$ cat config.mk
export PLATFORM = ihp-sg13g2
export DESIGN_NAME = bu_pipe
export DESIGN_NICKNAME = d
export VERILOG_FILES = /design/src/rtl/ntt_pkg.sv /design/src/rtl/mod_mul_pipe.sv /design/src/rtl/bu_pipe.sv
export SDC_FILE = /design/constraint.sdc
export NUM_CORES = 2
export LEC_CHECK = 0
export ABC_AREA = 1
export BUFFER_PORTS_ARGS = -buffer_cell sg13g2_buf_2
export CAP_MARGIN = 25
export CORE_MARGIN = 18
export CORE_UTILIZATION = 60
export DETAILED_ROUTE_END_ITERATION = 10
export GPL_ROUTABILITY_DRIVEN = 0
export GPL_TIMING_DRIVEN = 0
export PLACE_DENSITY = 0.77
export SLEW_MARGIN = 20
export SYNTH_ARGS = -nofsm -noshare
export SYNTH_HDL_FRONTEND = slang
export SYNTH_SLANG_ARGS = --single-unit
$ cat constraint.sdc
create_clock -name clk -period 17.2 [get_ports clk]
set_clock_uncertainty 0.1 [all_clocks]
set_input_delay 3.44 -clock clk [delete_from_list [all_inputs] [get_ports clk]]
set_output_delay 3.44 -clock clk [all_outputs]
set_load 0.01 [all_outputs]
$ cat src/rtl/ntt_pkg.sv
// rtl/ntt_pkg.sv - shared NTT constants, mode encoding and modular add/sub helpers
package ntt_pkg;

    localparam int W = 23;
    localparam int Q = 8380417;

    localparam logic MODE_CT = 1'b0;
    localparam logic MODE_GS = 1'b1;

    function automatic logic [W-1:0] mod_add(input logic [W-1:0] a, input logic [W-1:0] b);
        logic [W:0] s;
        s = {1'b0, a} + {1'b0, b};
        if (s >= (W+1)'(Q)) begin
            s = s - (W+1)'(Q);
        end
        return s[W-1:0];
    endfunction

    function automatic logic [W-1:0] mod_sub(input logic [W-1:0] a, input logic [W-1:0] b);
        logic [W:0] d;
        if (a < b) begin
            d = {1'b0, a} + (W+1)'(Q) - {1'b0, b};
        end else begin
            d = {1'b0, a} - {1'b0, b};
        end
        return d[W-1:0];
    endfunction

endpackage

$ cat src/rtl/mod_mul_pipe.sv
// rtl/mod_mul_pipe.sv - pipelined modular multiplier, z = a*b mod Q after MUL_STAGES enabled cycles
module mod_mul_pipe #(
    parameter int W          = 23,
    parameter int Q          = 8380417,
    parameter int MUL_STAGES = 2
) (
    input  logic         clk,
    input  logic         rst_n,
    input  logic         en,
    input  logic [W-1:0] a,
    input  logic [W-1:0] b,
    output logic [W-1:0] z
);

    // Barrett constants sized to the bit length of Q so the quotient estimate is off by at most 2
    localparam int             K  = $clog2(Q);
    localparam logic [2*K:0]   R2 = {1'b1, {(2*K){1'b0}}};
    localparam logic [K:0]     MU = (K+1)'(R2 / (2*K+1)'(Q));

    logic [2*W-1:0] prod_q;
    logic [K:0]     t;
    logic [2*K+1:0] tm;
    logic [K:0]     qh;
    logic [2*K+1:0] qq;
    logic [K+1:0]   r;
    logic [W-1:0]   red;

    always_ff @(posedge clk or negedge rst_n) begin
        if (!rst_n) begin
            prod_q <= '0;
        end else if (en) begin
            prod_q <= {{W{1'b0}}, a} * {{W{1'b0}}, b};
        end
    end

    always_comb begin
        t  = (K+1)'(prod_q >> (K-1));
        tm = (2*K+2)'(t) * (2*K+2)'(MU);
        qh = tm[2*K+1:K+1];
        qq = (2*K+2)'(qh) * (2*K+2)'(Q);
        r  = prod_q[K+1:0] - qq[K+1:0];
        if (r >= (K+2)'(Q)) begin
            r = r - (K+2)'(Q);
        end
        if (r >= (K+2)'(Q)) begin
            r = r - (K+2)'(Q);
        end
        red = W'(r);
    end

    generate
        if (MUL_STAGES == 1) begin : g_one
            assign z = red;
        end else begin : g_multi
            logic [W-1:0] dly_q [MUL_STAGES-1];
            always_ff @(posedge clk or negedge rst_n) begin
                if (!rst_n) begin
                    for (int i = 0; i < MUL_STAGES-1; i++) begin
                        dly_q[i] <= '0;
                    end
                end else if (en) begin
                    dly_q[0] <= red;
                    for (int i = 1; i < MUL_STAGES-1; i++) begin
                        dly_q[i] <= dly_q[i-1];
                    end
                end
            end
            assign z = dly_q[MUL_STAGES-2];
        end
    endgenerate

endmodule

$ cat src/rtl/bu_pipe.sv
// rtl/bu_pipe.sv - pipelined CT/GS radix-2 butterfly with valid/ready and sideband tag
module bu_pipe #(
    parameter int W          = ntt_pkg::W,
    parameter int Q          = ntt_pkg::Q,
    parameter int MUL_STAGES = 2,
    parameter int TAG_W      = 8
) (
    input  logic             clk,
    input  logic             rst_n,
    input  logic             in_valid,
    output logic             in_ready,
    input  logic             in_mode,
    input  logic [W-1:0]     in_x,
    input  logic [W-1:0]     in_y,
    input  logic [W-1:0]     in_tf,
    input  logic [TAG_W-1:0] in_tag,
    output logic             out_valid,
    input  logic             out_ready,
    output logic [W-1:0]     out_a,
    output logic [W-1:0]     out_b,
    output logic [TAG_W-1:0] out_tag
);

    import ntt_pkg::*;

    localparam int LAST = MUL_STAGES - 1;

    logic             advance;
    logic             s1_vld_q, s1_mode_q;
    logic [TAG_W-1:0] s1_tag_q;
    logic [W-1:0]     s1_u_q, s1_v_q, s1_tf_q, s1_u_d, s1_v_d;
    logic             m_vld_q  [MUL_STAGES];
    logic             m_mode_q [MUL_STAGES];
    logic [TAG_W-1:0] m_tag_q  [MUL_STAGES];
    logic [W-1:0]     m_u_q    [MUL_STAGES];
    logic [W-1:0]     prod;
    logic             s2_vld_q;
    logic [TAG_W-1:0] s2_tag_q;
    logic [W-1:0]     s2_a_q, s2_b_q, s2_a_d, s2_b_d;

    assign advance  = !s2_vld_q || out_ready;
    assign in_ready = advance;

    // u carries X (CT) or the sum (GS) past the multiplier; v is the multiplicand
    always_comb begin
        s1_u_d = in_x;
        s1_v_d = in_y;
        if (in_mode == MODE_GS) begin
            s1_u_d = mod_add(in_x, in_y);
            s1_v_d = mod_sub(in_x, in_y);
        end
    end

    always_ff @(posedge clk or negedge rst_n) begin
        if (!rst_n) begin
            s1_vld_q  <= 1'b0;
            s1_mode_q <= MODE_CT;
            s1_tag_q  <= '0;
            s1_u_q    <= '0;
            s1_v_q    <= '0;
            s1_tf_q   <= '0;
        end else if (advance) begin
            s1_vld_q  <= in_valid;
            s1_mode_q <= in_mode;
            s1_tag_q  <= in_tag;
            s1_u_q    <= s1_u_d;
            s1_v_q    <= s1_v_d;
            s1_tf_q   <= in_tf;
        end
    end

    mod_mul_pipe #(.W(W), .Q(Q), .MUL_STAGES(MUL_STAGES)) u_mul (
        .clk   (clk),
        .rst_n (rst_n),
        .en    (advance),
        .a     (s1_v_q),
        .b     (s1_tf_q),
        .z     (prod)
    );

    always_ff @(posedge clk or negedge rst_n) begin
        if (!rst_n) begin
            for (int i = 0; i < MUL_STAGES; i++) begin
                m_vld_q[i]  <= 1'b0;
                m_mode_q[i] <= MODE_CT;
                m_tag_q[i]  <= '0;
                m_u_q[i]    <= '0;
            end
        end else if (advance) begin
            m_vld_q[0]  <= s1_vld_q;
            m_mode_q[0] <= s1_mode_q;
            m_tag_q[0]  <= s1_tag_q;
            m_u_q[0]    <= s1_u_q;
            for (int i = 1; i < MUL_STAGES; i++) begin
                m_vld_q[i]  <= m_vld_q[i-1];
                m_mode_q[i] <= m_mode_q[i-1];
                m_tag_q[i]  <= m_tag_q[i-1];
                m_u_q[i]    <= m_u_q[i-1];
            end
        end
    end

    always_comb begin
        s2_a_d = m_u_q[LAST];
        s2_b_d = prod;
        if (m_mode_q[LAST] == MODE_CT) begin
            s2_a_d = mod_add(m_u_q[LAST], prod);
            s2_b_d = mod_sub(m_u_q[LAST], prod);
        end
    end

    always_ff @(posedge clk or negedge rst_n) begin
        if (!rst_n) begin
            s2_vld_q <= 1'b0;
            s2_tag_q <= '0;
            s2_a_q   <= '0;
            s2_b_q   <= '0;
        end else if (advance) begin
            s2_vld_q <= m_vld_q[LAST];
            s2_tag_q <= m_tag_q[LAST];
            s2_a_q   <= s2_a_d;
            s2_b_q   <= s2_b_d;
        end
    end

    assign out_valid = s2_vld_q;
    assign out_a     = s2_a_q;
    assign out_b     = s2_b_q;
    assign out_tag   = s2_tag_q;

endmodule

==> flow_metrics.env <==
export IMPL_status="finished clean"
export IMPL_fp_dieH_microns=405
export IMPL_synthesis_nets=7742
export IMPL_die_x_microns=405
export IMPL_setup_worst_path_start_class="input pin"
export IMPL_hold_end="m_tag_q[13]$_DFFE_PN0P_"
export IMPL_cts_repair_resized=0
export IMPL_worst_r2r_path_depth=72
export IMPL_top_level_ports=138
export IMPL_regToRegSetupSlack_ps=9350
export IMPL_clk_latency_ps=280
export IMPL_syn_area_sq_mm=0.0818
export IMPL_worstSetupPathType="input pin to primary output"
export IMPL_dr_total_vias=48400
export IMPL_drv_slew=0
export IMPL_wire_per_inst_microns=24.8
export IMPL_hold_viol=0
export IMPL_whs_ps=192
export IMPL_synth_seq_cells=269
export IMPL_drive_gt1_share_pct=6.45
export IMPL_startpoint="out_ready"
export IMPL_synthCells=7660
export IMPL_drc=0
export IMPL_synth_seq_area_share_pct=16.1
export IMPL_synth_area_per_cell_sq_um=10.7
export IMPL_cts_sinks=269
export IMPL_clock_path_buffers=3
export IMPL_grt_overflow=0
export IMPL_finalSetupTns_ps=0
export IMPL_synth_flop_cell="dfrbpq_1"
export IMPL_relSlewSlack_pct=82.5
export IMPL_r2r_start="u_mul.prod_q[33]$_DFFE_PN0P_"
export IMPL_nets=8144
export IMPL_antenna_found_initial=0
export IMPL_hp_start="m_tag_q[13]$_DFFE_PN0P_"
export IMPL_cts_root_buffer="buf_16"
export IMPL_portBuffers=119
export IMPL_area_delta_synth_final_pct=6.17
export IMPL_min_period_over_period_pct=50.6
export IMPL_routed_wl_microns=200000
export IMPL_grt_util_all_layers_pct=15.4
export IMPL_r2r_end="u_mul.z[20]$_DFFE_PN0P_"
export IMPL_cts_tree="built"
export IMPL_coreArea_sq_mm=0.135
export IMPL_crit_path_end_kind="primary output"
export IMPL_whs_path_depth=2
export IMPL_hp_class="flip-flop to flip-flop"
export IMPL_grt_pass1_wl_microns=303000
export IMPL_dp_final_hpwl_microns=172000
export IMPL_htreeDepth=3
export IMPL_std_cell_rows=97
export IMPL_cp_max_fo=8
export IMPL_drv_fanout=0
export IMPL_cap_viol_max_count=0
export IMPL_viasPerCell=6.00
export IMPL_worst_pin_slew_ps=438
export IMPL_nWellTaps=0
export IMPL_critPathArrivalTime_ps=5160
export IMPL_cp_required_ps=13660
export IMPL_grt_max_degree=9
export IMPL_fin_crit_ps=8700
export IMPL_yosys_warnings=1
export IMPL_antenna_left=0
export IMPL_n_antenna_cell=0
export IMPL_yosysUniqueCellTypes=37
export IMPL_setup_violations_final=0
export IMPL_postCtsHoldBufs=0
export IMPL_postCtsSetupRepairBufs=0
export IMPL_start_util_pct=60.5
export IMPL_grt_setup_unrepaired="no"
export IMPL_grt_pass1_vias=45500
export IMPL_cts_made_buffers=43
export IMPL_clk_pin_slew_ps=20
export IMPL_fmax_mhz=115
export IMPL_first_iter_violations=3115
export IMPL_fin_util_pct=64.2
export IMPL_dieArea_sq_mm=0.164
export IMPL_first_pass_iters=5
kinds of logic after synthesis:
kind of cell / synth area share (%)
AND/OR/NAND/NOR: 34.6
XOR/XNOR: 24.1
buffers and inverters: 11.0
AO/OA/AOI/OAI: 13.3
flip-flops: 16.1
multiplexers: 0.910
final cells by class:
cell class,instances,area [sq um]
multi-input combinational,6042,59600
clock buffer,49,2220
buffer,423,3900
inverter,926,5140
timing repair buffer,357,2810
sequential,269,13200
clock inverter,2,12.7
fill,7815,48300
state kept, by name, summed over array words and instances, names as in the netlist, 2 cells and up:
register      cells
s1_tag_q          8
u_mul.z          23
u_mul.prod_q     46
out_a            23
s1_v_q           23
m_tag_q          16
out_b            23
m_vld_q           2
m_u_q            46
out_tag           8
s1_u_q           23
s1_tf_q          23
m_mode_q          2
stage by stage:
step	cells	setup slack, ps	area, sq um
6_report	8068	8500	86800
5_1_grt	8068	8370	86800
4_1_cts	8068	8470	86800
3_5_place_dp	8017	8470	84600
3_3_place_gp	7779	8670	82900
2_1_floorplan	7660	9630	81800
cell usage after synthesis (all sizes together) (41+ instances only):
library cell / count / area, sq um
mux2: 41 / 744
a22oi: 70 / 759
dfrbpq: 269 / 13200
nor2: 816 / 6030
a21o: 106 / 1350
nor3: 46 / 425
o21ai: 363 / 3290
nand2b: 208 / 1920
xor2: 673 / 9770
nand2: 1679 / 12700
nand3: 342 / 3100
nor2b: 211 / 1950
xnor2: 684 / 9930
buf: 423 / 3900
inv: 926 / 5140
and2: 125 / 1130
a21oi: 581 / 5360
metal layers:
layer   routed length (microns)  track usage [%]  part of all wire (%)  up-vias
Metal5                      504           0.0432                  0.25        -
Metal4                    17200             1.59                   8.6       38
Metal3                    84900             24.1                    42     2029
Metal2                    97100             37.3                    49    21700
Metal1                        -                -                     -    24600
critical path, cell delays in order:
cell and delay [ps]:
buf_2 50, nor2b_1 40, buf_1 270, inv_2 110, buf_1 210, buf_1 210
buf_1 300, buf_1 170, buf_1 210, buf_2 140
how the worst max path moves through the flow:
| stage | to | slack (ps) | depth (start not counted) |
|---|---|---|---|
| final | in_ready | 8500 | 10 |
| after global placement | in_ready | 8670 | 8 |
| after global routing | in_ready | 8370 | 10 |
| after detailed placement | in_ready | 8470 | 10 |
| after CTS | in_ready | 8470 | 10 |
| after floorplan | in_ready | 9630 | 6 |
placed cells by master (no fill, tap or decap), types with 125 or more instances in the layout:
cell type     n
a21oi_1     565
and2_1      125
buf_1       551
buf_2       168
dfrbpq_1    269
inv_1       892
nand2_1    1536
nand2_2     143
nand2b_1    202
nand3_1     342
nor2_1      786
nor2b_1     201
o21ai_1     363
xnor2_1     684
xor2_1      673
Power is not shown: default switching activity piles up to over one toggle a cycle in this logic, so the estimate is an artifact.
